===== config.mk =====
export PLATFORM = ihp-sg13g2
export DESIGN_NAME = pio_event_controller
export DESIGN_NICKNAME = d
export VERILOG_FILES = /design/src/rtl/pio_evt_pkg.sv /design/src/rtl/pio_evt_fifo.sv /design/src/rtl/pio_event_controller.sv
export SDC_FILE = /design/constraint.sdc
export NUM_CORES = 1
export LEC_CHECK = 0
export BUFFER_PORTS_ARGS = -buffer_cell sg13g2_buf_2
export CAP_MARGIN = 10
export CELL_PAD_IN_SITES_DETAIL_PLACEMENT = 1
export CELL_PAD_IN_SITES_GLOBAL_PLACEMENT = 2
export CORE_ASPECT_RATIO = 1.2
export CORE_MARGIN = 20
export CORE_UTILIZATION = 37
export DETAILED_ROUTE_END_ITERATION = 10
export PLACE_DENSITY = 0.88
export SYNTH_ARGS = -nofsm -noshare
export SYNTH_HDL_FRONTEND = slang
export SYNTH_HIERARCHICAL = 1
export SYNTH_SLANG_ARGS = --single-unit

===== constraint.sdc =====
create_clock -name clk -period 5 [get_ports clk]
set_clock_uncertainty 0.2 [all_clocks]
set_input_delay 1.25 -clock clk [delete_from_list [all_inputs] [get_ports clk]]
set_output_delay 1.25 -clock clk [all_outputs]
set_load 0.02 [all_outputs]

===== src/rtl/pio_evt_pkg.sv =====
// Shared state encoding and PIO register map for the PIO event controller.
package pio_evt_pkg;

  typedef enum logic [2:0] {
    DISABLED,
    MASK_ON,
    IDLE,
    RD_ADDR,
    RD_DATA,
    CLR,
    DISPATCH,
    MASK_OFF
  } state_e;

  localparam logic [1:0] PIO_ADDR_DATA = 2'd0;
  localparam logic [1:0] PIO_ADDR_MASK = 2'd2;
  localparam logic [1:0] PIO_ADDR_EDGE = 2'd3;

endpackage


===== src/rtl/pio_evt_fifo.sv =====
// First-word-fall-through FIFO; accepts a push while full when a pop happens in the same cycle.
module pio_evt_fifo #(
  parameter int unsigned WIDTH = 3,
  parameter int unsigned DEPTH = 4
) (
  input  logic             clk,
  input  logic             reset_n,
  input  logic             push,
  input  logic [WIDTH-1:0] push_data,
  input  logic             pop,
  output logic [WIDTH-1:0] pop_data,
  output logic             full,
  output logic             empty
);

  localparam int unsigned AW = $clog2(DEPTH);

  logic [WIDTH-1:0] mem_q [DEPTH];
  logic [AW-1:0]    wr_q, wr_d, rd_q, rd_d;
  logic [AW:0]      cnt_q, cnt_d;
  logic             do_push, do_pop;

  assign empty    = (cnt_q == '0);
  assign full     = (cnt_q == (AW+1)'(DEPTH));
  assign pop_data = mem_q[rd_q];

  always_comb begin
    do_pop  = pop && !empty;
    do_push = push && (!full || do_pop);
    wr_d    = wr_q + AW'(do_push);
    rd_d    = rd_q + AW'(do_pop);
    cnt_d   = cnt_q + (AW+1)'(do_push) - (AW+1)'(do_pop);
  end

  always_ff @(posedge clk) begin
    if (!reset_n) begin
      wr_q  <= '0;
      rd_q  <= '0;
      cnt_q <= '0;
      for (int i = 0; i < int'(DEPTH); i++) mem_q[i] <= '0;
    end else begin
      wr_q  <= wr_d;
      rd_q  <= rd_d;
      cnt_q <= cnt_d;
      if (do_push) mem_q[wr_q] <= push_data;
    end
  end

endmodule


===== src/rtl/pio_event_controller.sv =====
// Services PIO edge-capture interrupts: arms the mask, reads and clears edges,
// and queues the index of each captured edge in round-robin order.
module pio_event_controller
  import pio_evt_pkg::*;
#(
  parameter int unsigned NUM_INPUTS = 5,
  parameter int unsigned FIFO_DEPTH = 4,
  localparam int unsigned CW        = $clog2(NUM_INPUTS)
) (
  input  logic                  clk,
  input  logic                  reset_n,
  input  logic                  enable,
  input  logic [NUM_INPUTS-1:0] mask_cfg,
  input  logic                  pio_irq,
  output logic [1:0]            m_address,
  output logic                  m_chipselect,
  output logic                  m_write_n,
  output logic [31:0]           m_writedata,
  input  logic [31:0]           m_readdata,
  output logic                  evt_valid,
  input  logic                  evt_ready,
  output logic [CW-1:0]         evt_code,
  output logic [15:0]           evt_count
);

  state_e                state_q, state_d;
  logic [NUM_INPUTS-1:0] pending_q, pending_d;
  logic [CW-1:0]         rr_q, rr_d;
  logic [1:0]            addr_q, addr_d;
  logic                  cs_q, cs_d;
  logic                  wn_q, wn_d;
  logic [31:0]           wd_q, wd_d;
  logic [15:0]           count_q, count_d;

  logic                  fifo_full, fifo_empty;
  logic                  push_c, pop_c;
  logic [CW-1:0]         grant_c;
  int unsigned           idx;
  logic                  found;

  assign evt_valid    = !fifo_empty;
  assign pop_c        = evt_valid && evt_ready;
  assign m_address    = addr_q;
  assign m_chipselect = cs_q;
  assign m_write_n    = wn_q;
  assign m_writedata  = wd_q;
  assign evt_count    = count_q;

  // Lowest pending bit at or above rr_q, wrapping to bit 0.
  always_comb begin
    grant_c = '0;
    found   = 1'b0;
    idx     = 0;
    for (int unsigned i = 0; i < NUM_INPUTS; i++) begin
      idx = 32'(rr_q) + i;
      if (idx >= NUM_INPUTS) idx = idx - NUM_INPUTS;
      if (!found && pending_q[CW'(idx)]) begin
        found   = 1'b1;
        grant_c = CW'(idx);
      end
    end
  end

  always_comb begin
    state_d   = state_q;
    pending_d = pending_q;
    rr_d      = rr_q;
    push_c    = 1'b0;
    count_d   = count_q + 16'(pop_c);
    addr_d    = PIO_ADDR_DATA;
    cs_d      = 1'b0;
    wn_d      = 1'b1;
    wd_d      = '0;

    case (state_q)
      DISABLED: if (enable) state_d = MASK_ON;
      MASK_ON:  state_d = IDLE;
      IDLE: begin
        if (!enable)      state_d = MASK_OFF;
        else if (pio_irq) state_d = RD_ADDR;
      end
      RD_ADDR:  state_d = RD_DATA;
      RD_DATA: begin
        pending_d = m_readdata[NUM_INPUTS-1:0] & mask_cfg;
        state_d   = CLR;
      end
      CLR:      state_d = (pending_q != '0) ? DISPATCH : IDLE;
      DISPATCH: begin
        if (!fifo_full || pop_c) begin
          push_c    = 1'b1;
          pending_d = pending_q & ~(NUM_INPUTS'(1) << grant_c);
          rr_d      = (grant_c == CW'(NUM_INPUTS - 1)) ? '0 : grant_c + CW'(1);
          if (pending_d == '0) state_d = IDLE;
        end
      end
      MASK_OFF: state_d = DISABLED;
      default:  state_d = DISABLED;
    endcase

    // Bus outputs are registered alongside the state they belong to.
    case (state_d)
      MASK_ON: begin
        addr_d = PIO_ADDR_MASK;
        cs_d   = 1'b1;
        wn_d   = 1'b0;
        wd_d   = 32'(mask_cfg);
      end
      MASK_OFF: begin
        addr_d = PIO_ADDR_MASK;
        cs_d   = 1'b1;
        wn_d   = 1'b0;
      end
      RD_ADDR, RD_DATA: begin
        addr_d = PIO_ADDR_EDGE;
        cs_d   = 1'b1;
      end
      CLR: begin
        addr_d = PIO_ADDR_EDGE;
        cs_d   = 1'b1;
        wn_d   = 1'b0;
        wd_d   = '1;
      end
      default: ;
    endcase
  end

  always_ff @(posedge clk) begin
    if (!reset_n) begin
      state_q   <= DISABLED;
      pending_q <= '0;
      rr_q      <= '0;
      addr_q    <= PIO_ADDR_DATA;
      cs_q      <= 1'b0;
      wn_q      <= 1'b1;
      wd_q      <= '0;
      count_q   <= '0;
    end else begin
      state_q   <= state_d;
      pending_q <= pending_d;
      rr_q      <= rr_d;
      addr_q    <= addr_d;
      cs_q      <= cs_d;
      wn_q      <= wn_d;
      wd_q      <= wd_d;
      count_q   <= count_d;
    end
  end

  pio_evt_fifo #(
    .WIDTH (CW),
    .DEPTH (FIFO_DEPTH)
  ) u_fifo (
    .clk       (clk),
    .reset_n   (reset_n),
    .push      (push_c),
    .push_data (grant_c),
    .pop       (pop_c),
    .pop_data  (evt_code),
    .full      (fifo_full),
    .empty     (fifo_empty)
  );

endmodule


Word level (Yosys, flattened, before mapping)
Memory sizes are Yosys's and may differ from the RTL's. A register that Yosys moved wholly into a read port is not among the register bits.
Index checks and enable logic that the tools add are counted.
{"block": "word_totals", "ff_bits": 70, "ramBits": 12, "out_inout_bits": 56, "mem_count": 1}
{"block": "op_classes", "n_addsub": 15, "magnitude_cmp": 10, "eq_ne": 15, "shift": 1, "n_mux": 48, "bitwise_logic": 3, "n_reduce_logical": 27}
{"name": "u_fifo.mem_q", "depth": 4, "word_bits": 3, "read_ports": 1, "rd_ports_with_merged_regs": 1, "wr": 4, "line": "pio_evt_fifo.sv:18", "source": "logic [WIDTH-1:0] mem_q [DEPTH];"}
{"operator": "$pmux 32 s2", "count": 1}
{"operator": "$mux 3", "count": 18}
{"operator": "$eq 3x3->1 const B", "count": 9}
{"operator": "$pmux 3 s8", "count": 1}
{"operator": "$lt 3x4->1 const B", "count": 5}
{"operator": "$mux 1", "count": 18}
{"operator": "$add 16x1->16", "count": 1}
{"operator": "$ge 4x3->1 const B", "count": 4}
{"operator": "$bmux 1 s3", "count": 5}
{"operator": "$sub 3x3->3 const B", "count": 5}
{"operator": "$and 5x5->5", "count": 2}
{"operator": "$pmux 5 s2", "count": 1}
{"operator": "$eq 3x2->1 const B", "count": 3}
{"operator": "$reduce_or 3->1", "count": 3}
{"operator": "$add 3x2->4 const B", "count": 2}
{"operator": "$logic_and 1x1->1", "count": 7}
{"operator": "$eq 3x1->1 const B", "count": 2}
{"operator": "$logic_not 1->1", "count": 6}
{"operator": "$logic_not 3->1", "count": 2}
{"operator": "$logic_not 5->1", "count": 1}
{"operator": "$mux 5", "count": 1}
{"operator": "$not 5->5", "count": 1}
{"operator": "$reduce_bool 5->1", "count": 1}
{"operator": "$reduce_or 5->1", "count": 1}
{"operator": "other kinds (15)", "count": 19}

Depth between registers and ports, before layout
Gate-level depths: netlist of the first run.
{"block": "logic_depth", "ltp_word": 27, "ltp_mapped": 13}

Modules after synthesis
The synthesis of the first run kept the hierarchy.
{"mod": "pio_event_controller", "n_inst": 1, "cells_each": 354, "area_each_um2": 4805.9, "seq_area_each_um2": 1812.6}
{"mod": "pio_evt_fifo", "n_inst": 1, "cells_each": 113, "area_each_um2": 1941.4, "seq_area_each_um2": 930.8}

Least setup slack after synthesis of the first run
Ideal clock, no wire load.
{"block": "synth_timing", "kind": "input -> register", "from": "input evt_ready", "to": "register count_q[13] (netlist: evt_count[13])", "arrival_ps": 2546, "required_ps": 4678, "path_slack_ps": 2132, "stages": 9, "n_path_buf": 0, "path_cell_list": "nor2b_2 and4_1 and3_1 and2_1 and4_1 and2_1 nand3_1 xor2_1 nor2_1"}
{"block": "synth_between", "elab_chain_cells": 2}
{"element": "start, declared", "line": "pio_event_controller.sv:21", "source": "input logic evt_ready,"}
{"element": "$logic_and 1x1->1", "line": "pio_event_controller.sv:42", "source": "assign pop_c = evt_valid && evt_ready;"}
{"element": "$add 16x1->16", "line": "pio_event_controller.sv:69", "source": "count_d = count_q + 16'(pop_c);"}
{"element": "end signal, assigned", "line": "pio_event_controller.sv:145", "source": "count_q <= count_d;"}
{"element": "end, declared", "line": "pio_event_controller.sv:33", "source": "logic [15:0] count_q, count_d;"}
Every way passes these cells.
A chain may end at the register's enable or synchronous reset.

Final worst setup path of the first run
{"block": "layout_timing", "from": "input evt_ready", "to": "register count_q[14] (netlist: evt_count[14])"}
{"block": "layout_between", "elab_chain_cells": 2}
{"element": "$logic_and 1x1->1", "line": "pio_event_controller.sv:42"}
{"element": "named net pop_c", "line": "pio_event_controller.sv:36", "source": "logic push_c, pop_c;"}
{"element": "$add 16x1->16", "line": "pio_event_controller.sv:69"}
The timed path passes the listed nets, and every way through them passes these cells.

==> impl_metrics.json, run 1 <==
{
  "grt_pass1_wl_mm": 22.8,
  "drv_slew": 0,
  "areaGrowthSynthToFinish_pct": 15.2,
  "cts_root_buf": "buf_8",
  "dp_hpwl_mm": 11.6,
  "die_y_um": 188,
  "io_buffers": 70,
  "max_freq_ghz": 0.351,
  "viasPerCell": 5.64,
  "initial_core_util": 0.382,
  "num_tap_cells": 0,
  "drc": 0,
  "max-slew-margin-rel": 0.869,
  "cap_viol_max_count": 0,
  "placed_area_um2": 7560,
  "cts_hold_buf": 0,
  "core_um2": 17700,
  "avgSynthCellArea_um2": 14.4,
  "fin_total_pwr_uw": 952,
  "synth_comb_area_leader": "simple AND/OR/NAND/NOR gates",
  "whs_ns": 0.0966,
  "place_ws_ns": 1.95,
  "synth_seq_cells": 56,
  "rows": 38,
  "die-width_um": 163,
  "drive_gt1_frac": 0.147,
  "h-tree-depth": 3,
  "synth_xor_xnor_area_share": 0.0495,
  "cp_data_required_time_ns": 4.85,
  "cts_made_buffers": 9,
  "peakVddDrop_v": 0.00123,
  "dieArea_um2": 30700,
  "tightestPinTransition_ns": 0.328,
  "io_pins": 98,
  "crit_path_start_kind": "primary input",
  "vias": 3303,
  "ys_warn_count": 4,
  "cts_tree": "built",
  "yosysSeqAreaShare": 0.407,
  "path_clk_slew_ns": 0.03,
  "synth_area_leader_cell": "dfrbpq_1",
  "period_minus_slack_ns": 2.85,
  "setup_ws_ns": 2.15,
  "antenna_found_initial": 0,
  "nets": 630,
  "synth_cells": 467,
  "status": "complete, no violations",
  "cp.arrival_ns": 2.70,
  "p_per_area_nw_per_um2": 122,
  "synth.distinct_cells": 34,
  "gp_congestion": 0.497,
  "grt_max_degree": 9,
  "min_period_over_period": 0.570,
  "crit_path_end_kind": "flop",
  "drt_iter0_markers": 134,
  "synth_top_area_frac": 0.407,
  "netlist_area_um2": 6750,
  "first_pass_iters": 4,
  "wl_per_cell_um": 24.2,
  "path_max_fanout": 8,
  "max_stage_delay_ns": 0.24,
  "fin_area_um2": 7770,
  "overflow": 0,
  "rsz0062_at_grt": "false",
  "cp_slowest_cell": "and4_1",
  "yosys-top-cells-area": "dfrbpq_1, nor2_1, o21ai_1",
  "final_antenna_net_count": 0,
  "post_cts_resized": 0,
  "fin_tns_setup_ns": 0,
  "synthMuxAreaShare": 0.0385,
  "worstSetupPathType": "in2reg",
  "clk_latency_ns": 0.18,
  "setup_viol": 0,
  "drv_fanout": 0,
  "wl_mm": 14.2,
  "grt_pass1_vias": 3502,
  "clock_path_buffers": 2,
  "synth_simple_gate_area_share": 0.288,
  "hold_violations": 0,
  "antenna_cells": 0,
  "post-cts-setup-buffers": 0,
  "hold_class": "reg2reg",
  "synth_compound_area_frac": 0.134,
  "grt_use_total": 0.0643,
  "path_cells": "buf_2 -> nor2b_2 -> and4_1 -> and3_1 -> and2_1 -> and4_1 -> and2_1 -> nand3_1 -> xor2_1 -> nor2_1",
  "cts_num_sinks": 56,
  "leakage_nw": 583
}
-- flip-flops by register name, indices dropped and copies added, names as in the netlist --
name,count
evt_count,16
u_fifo/mem_q,12
m_writedata,6
pending_q,5
rr_q,3
state_q,3
u_fifo/cnt_q,3
m_address,2
u_fifo/rd_q,2
u_fifo/wr_q,2
m_chipselect,1
m_write_n,1
-- kinds of logic (layout without fill, tap and decap cells) --
| logic type | after synthesis | after routing |
|---|---|---|
| flops | 56 | 56 |
| simple gates | 221 | 221 |
| mux | 11 | 11 |
| compound gates | 90 | 90 |
| xor+xnor | 23 | 23 |
| other cells | 2 | 56 |
| buf+inv | 64 | 129 |
-- placed cells by master (no fill, tap or decap), drive strengths merged --
master and instances:
a21o 7, nand3b 10, o21ai 38, xor2 13, xnor2 10, a221oi 5, nand4 4, mux4 3
a21oi 27, and3 4, mux2 8, buf 116, tiehi 56, inv 13, nand2 42, or2 3
nor3 7, and4 6, dfrbpq 56, nor2b 20, a22oi 13, nand2b 18, nand3 24, nor2 58
and2 21, nor4 4
-- metal layers --
metal   up-vias  routed length [um]  track usage
Metal1     1799                   -            -
Metal2     1464                8650        0.184
Metal3       40                5200       0.0843
Metal4        0                 351            0
Metal5        -                   0            0
-- final cells by class --
cell class,instances,area [um2]
Fill cell,1314,9880
Tie cell,56,406
Timing Repair Buffer,107,904
Clock buffer,9,212
Multi-Input combinational cell,345,3440
Sequential cell,56,2740
Inverter,13,70.8
-- cell usage after synthesis (all sizes together) --
master / number
nor2: 58
dfrbpq: 56
buf: 51
nand2: 42
o21ai: 38
a21oi: 27
nand3: 24
and2: 21
nor2b: 20
nand2b: 18
a22oi: 13
inv: 13
xor2: 13
nand3b: 10
xnor2: 10
mux2: 8
a21o: 7
nor3: 7
and4: 6
a221oi: 5
and3: 4
nand4: 4
nor4: 4
mux4: 3
or2: 3
tiehi: 2
-- critical path, delay by kind of cell --
family / cells / cell delay [ns]
XOR/XNOR: 1 / 0.11
buffers and inverters: 1 / 0.05
AND/OR/NAND/NOR: 8 / 1.29
-- where the power goes --
group / switching [mW] / total (mW) / internal [mW]
sequential: 0.00489 / 0.628 / 0.623
combinational: 0.0571 / 0.0898 / 0.0327
clock: 0.102 / 0.235 / 0.132
-- stage by stage --
| stage | util | cells |
|---|---|---|
| 4_1_cts | 0.440 | 586 |
| 2_1_floorplan | - | 521 |
| 6_report | 0.440 | 586 |
| 3_3_place_gp | 0.428 | 577 |
| 5_1_grt | 0.440 | 586 |
| 3_5_place_dp | 0.428 | 577 |
-- final timing paths --
check,startpoint,to,slack [ns],cells after the start
hold reg to reg,u_fifo/mem_q[3][0],u_fifo/mem_q[3][0],0.1,2
hold / removal,u_fifo/mem_q[3][0],u_fifo/mem_q[3][0],0.1,2
setup / recovery,evt_ready,evt_count[14],2.15,10
setup reg to reg,rr_q[2],pending_q[3],2.49,12
(Power assumes the default switching activity.)
==> run 2, diff against run 1 <==
Settings changed: CORE_UTILIZATION 37 to 34, PLACE_DENSITY 0.88 to 0.82.
Clock period 5 ns to 2.7 ns, I/O delays scaled along.
==> run 2 against run 1 <==
Compared with the run above: setup slack worse by 1.9 ns; core utilization shrank 3.7 points; cell area rose by 0.58%; non-clock buffer count up 6; largest power group unchanged; register-to-register slack got worse by 2.2 ns; combinational power rose by 84%; sequential share of layout area is 0.20 points lower; flip-flop and latch count did not move.
==> impl_metrics.json, run 2 (same netlist as run 1, synthesis figures left out) <==
{
  "initial_core_util": 0.348,
  "h-tree-depth": 3,
  "clock_path_buffers": 2,
  "pwr-share-comb": 0.093,
  "dp_hpwl_mm": 11.9,
  "setup_viol": 0,
  "peakVddDrop_v": 0.00255,
  "path_max_fanout": 7,
  "place_ws_ns": 0.327,
  "grt_pass1_wl_mm": 22.9,
  "core_um2": 19400,
  "largest_reg_flops": 16,
  "rows": 40,
  "crit_path_start_kind": "flop",
  "clkPwrFrac": 0.252,
  "fin_tns_setup_ns": 0,
  "whs_ns": 0.0932,
  "antenna_found_initial": 0,
  "switching_power_uw": 315,
  "drt_iter0_markers": 142,
  "wl_mm": 14.7,
  "io_buffers": 70,
  "metal2Wirelength_mm": 9.02,
  "vias": 3358,
  "drv_slew": 0,
  "nFillCells": 1441,
  "tightestPinTransition_ns": 0.394,
  "drive_gt1_frac": 0.147,
  "antenna_cells": 0,
  "multi_input_area_um2": 3440,
  "p_per_area_nw_per_um2": 227,
  "min_period_over_period": 0.891,
  "drc": 0,
  "layout_commonest_cell": "buf_2",
  "setup_ws_ns": 0.294,
  "overflow": 0,
  "num_tap_cells": 0,
  "sw_frac_of_total": 0.177,
  "final_antenna_net_count": 0,
  "grt_use_total": 0.0616,
  "post_cts_resized": 0,
  "cts_made_buffers": 9,
  "cts_tree": "built",
  "dr.max_layer_used": "Metal4",
  "die_y_um": 194,
  "p_int_mw": 1.46,
  "viasPerCell": 5.67,
  "cts_root_buf": "buf_8",
  "cts_hold_buf": 0,
  "die-width_um": 169,
  "wl_per_cell_um": 24.8,
  "grt_pass1_vias": 3503,
  "route.metal4.wl_um": 365,
  "cp.arrival_ns": 2.26,
  "drv_fanout": 0,
  "cts_num_sinks": 56,
  "max_freq_ghz": 0.416,
  "dieArea_um2": 32800,
  "status": "complete, no violations",
  "leakage_nw": 689,
  "hold_class": "reg2reg",
  "path_clk_slew_ns": 0.03,
  "wl_metal3_mm": 5.31,
  "io_pins": 98,
  "rsz0062_at_grt": "false",
  "fin_area_um2": 7820,
  "p_seq_frac": 0.655,
  "max-slew-margin-rel": 0.843,
  "areaGrowthSynthToFinish_pct": 15.9,
  "nets": 636,
  "seqCellArea_um2": 2740,
  "mostFrequentLayoutCells": "buf_2, nor2_1, dfrbpq_1, tiehi",
  "grt_max_degree": 9,
  "clk_latency_ns": 0.18,
  "gp_congestion": 0.512,
  "cp_data_required_time_ns": 2.55,
  "post-cts-setup-buffers": 0,
  "worstSetupPathType": "reg2reg",
  "utilization": 0.404,
  "placed_area_um2": 7610,
  "first_pass_iters": 4,
  "cap_viol_max_count": 0,
  "crit_path_end_kind": "flop",
  "period_minus_slack_ns": 2.41,
  "hold_violations": 0
}
-- run 2: changes by cell type in the layout (fill, tap and decap cells not counted), sizes merged --
cell  change
buf       +6
-- run 2: worst max-delay path, cell delays in order (launching register included) --
cell and delay, ns:
dfrbpq_1 0.23, buf_1 0.14, nor2b_2 0.09, buf_1 0.18, a22oi_1 0.09, a221oi_1 0.25
a221oi_1 0.14, and2_1 0.12, a221oi_1 0.34, buf_1 0.18, nand2b_1 0.11, a21oi_1 0.10
o21ai_1 0.09
-- run 2: layout make-up --
cell class,instances,share of cell area
flip-flops and latches,56,0.351
clock buffers,9,0.0271
repair buffers,113,0.121
tie cells,56,0.0520
multi-input cells,345,0.440
inverters,13,0.00905
-- run 2: power by group through the flow --
| stage | Clock (mW) | Combinational [mW] | Sequential [mW] |
|---|---|---|---|
| after global routing | 0.489 | 0.184 | 1.16 |
| after global placement | 0 | 0.164 | 1.17 |
| after detailed placement | 0 | 0.166 | 1.17 |
| after CTS | 0.462 | 0.167 | 1.16 |
| after floorplan | 0 | 0.105 | 1.18 |
| final | 0.447 | 0.165 | 1.16 |
-- run 2: worst paths after layout --
path	from	endpoint	slack (ns)	depth (start not counted)
setup / recovery	rr_q[0]	pending_q[3]	0.29	12
hold / removal	u_fifo/mem_q[2][0]	u_fifo/mem_q[2][0]	0.09	2
setup reg to reg	rr_q[0]	pending_q[3]	0.29	12
hold reg to reg	u_fifo/mem_q[2][0]	u_fifo/mem_q[2][0]	0.09	2
-- run 2: routing by layer --
| layer | GRT usage | vias to the layer above |
|---|---|---|
| Metal3 | 0.0807 | 56 |
| Metal4 | 0 | 0 |
| Metal2 | 0.179 | 1500 |
| Metal1 | - | 1802 |
| Metal5 | 0 | - |
-- run 2: per-stage QoR --
step	power [mW]	std cells
after floorplan	1.28	521
after global placement	1.34	583
final	1.77	592
after detailed placement	1.34	583
after CTS	1.79	592
after global routing	1.84	592
==> run 3, diff against run 2 <==
Settings changed: CORE_UTILIZATION 34 to 35, CTS_BUF_LIST set to sg13g2_buf_4 sg13g2_buf_8, PLACE_DENSITY 0.82 to 0.84.
==> run 3 against run 2 <==
Compared with the run above: power down 0.11%; wire length is 0.59% higher; non-clock buffer count unchanged; register-to-register slack lost 0.03 ns; sequential power about the same; via count down 0.51%; first-iteration DRC count up 15%; combinational power hardly changed; critical path depth fell by 1; clock-buffer cell count did not move; flip-flop and latch count unchanged.
==> impl_metrics.json, run 3 (same netlist as run 1, synthesis figures left out) <==
{
  "status": "complete, no violations",
  "nets": 636,
  "final_antenna_net_count": 0,
  "antenna_cells": 0,
  "gp_congestion": 0.505,
  "grt_pass1_vias": 3469,
  "clk_latency_ns": 0.18,
  "io_buffers": 70,
  "die_y_um": 192,
  "cts_root_buf": "buf_8",
  "drive_gt1_frac": 0.149,
  "core_um2": 18600,
  "grt_max_degree": 9,
  "worstSetupPathType": "reg2reg",
  "path_max_fanout": 8,
  "rsz0062_at_grt": "false",
  "crit_path_start_kind": "flop",
  "min_period_over_period": 0.903,
  "vias": 3341,
  "grt_use_total": 0.0636,
  "leakage_nw": 642,
  "cts_num_sinks": 56,
  "crit_path_end_kind": "flop",
  "die-width_um": 167,
  "cts_made_buffers": 9,
  "whs_ns": 0.106,
  "layout_commonest_cell": "buf_2",
  "max_freq_ghz": 0.410,
  "io_pins": 98,
  "drt_iter0_markers": 164,
  "viasPerCell": 5.64,
  "mostFrequentLayoutCells": "buf_2, nor2_1, dfrbpq_1, tiehi, nand2_1",
  "hold_class": "reg2reg",
  "cts_tree": "built",
  "post_cts_resized": 0,
  "dieArea_um2": 32000,
  "period_minus_slack_ns": 2.44,
  "cap_viol_max_count": 0,
  "drv_slew": 0,
  "areaGrowthSynthToFinish_pct": 15.9,
  "largest_reg_flops": 16,
  "p_per_area_nw_per_um2": 227,
  "overflow": 0,
  "cts_hold_buf": 0,
  "antenna_found_initial": 0,
  "h-tree-depth": 3,
  "drv_fanout": 0,
  "wl_per_cell_um": 25.0,
  "post-cts-setup-buffers": 0,
  "dp_hpwl_mm": 12.0,
  "tightestPinTransition_ns": 0.439,
  "drc": 0,
  "fin_tns_setup_ns": 0,
  "initial_core_util": 0.363,
  "hold_violations": 0,
  "first_pass_iters": 4,
  "cp.arrival_ns": 2.28,
  "clock_path_buffers": 2,
  "cp_data_required_time_ns": 2.54,
  "path_clk_slew_ns": 0.03,
  "rows": 39,
  "peakVddDrop_v": 0.00390,
  "grt_pass1_wl_mm": 23.3,
  "wl_mm": 14.8,
  "max-slew-margin-rel": 0.825,
  "num_tap_cells": 0,
  "setup_viol": 0
}
run 3: critical path, cell delays in order (launching register included):
cell and delay, ns:
dfrbpq_1 0.28, buf_1 0.17, nand2b_2 0.14, a221oi_1 0.10, o21ai_1 0.21, a21o_1 0.16
nand3_1 0.13, a221oi_1 0.42, buf_2 0.21, o21ai_1 0.08, and3_1 0.10, o21ai_1 0.09
run 3: final cells by class:
type / count / area [um2]
Sequential cell: 56 / 2740
Clock buffer: 9 / 212
Multi-Input combinational cell: 345 / 3440
Timing Repair Buffer: 113 / 951
Tie cell: 56 / 406
Fill cell: 1392 / 10800
Inverter: 13 / 70.8
run 3: path summary, 6_finish.rpt:
path	slack, ns	startpoint	cells past startpoint	end
max	0.26	rr_q[2]	11	state_q[2]
min	0.11	u_fifo/mem_q[3][0]	2	u_fifo/mem_q[3][0]
min reg2reg	0.11	u_fifo/mem_q[3][0]	2	u_fifo/mem_q[3][0]
max reg2reg	0.26	rr_q[2]	11	state_q[2]
run 3: stage by stage:
step                      worst slack (ns)  power, mW  cells   util  area, um2
after floorplan                      0.407       1.28    521      -       7140
after global placement               0.330       1.34    583  0.409       7610
after detailed placement             0.302       1.34    583  0.409       7610
after CTS                            0.283       1.79    592  0.420       7820
after global routing                0.0767       1.83    592  0.420       7820
final                                0.262       1.77    592  0.420       7820
run 3: per-layer routing:
| layer | share of wire | track usage | wire, um |
|---|---|---|---|
| Metal5 | 0 | 0 | 0 |
| Metal3 | 0.35 | 0.0776 | 5100 |
| Metal4 | 0.011 | 0.000716 | 168 |
| Metal2 | 0.64 | 0.191 | 9510 |
run 3: report_power, final:
group | switching [mW] | internal, mW | total (mW)
clock | 0.196 | 0.245 | 0.442
combinational | 0.105 | 0.0612 | 0.167
sequential | 0.0111 | 1.15 | 1.16
total | 0.313 | 1.46 | 1.77
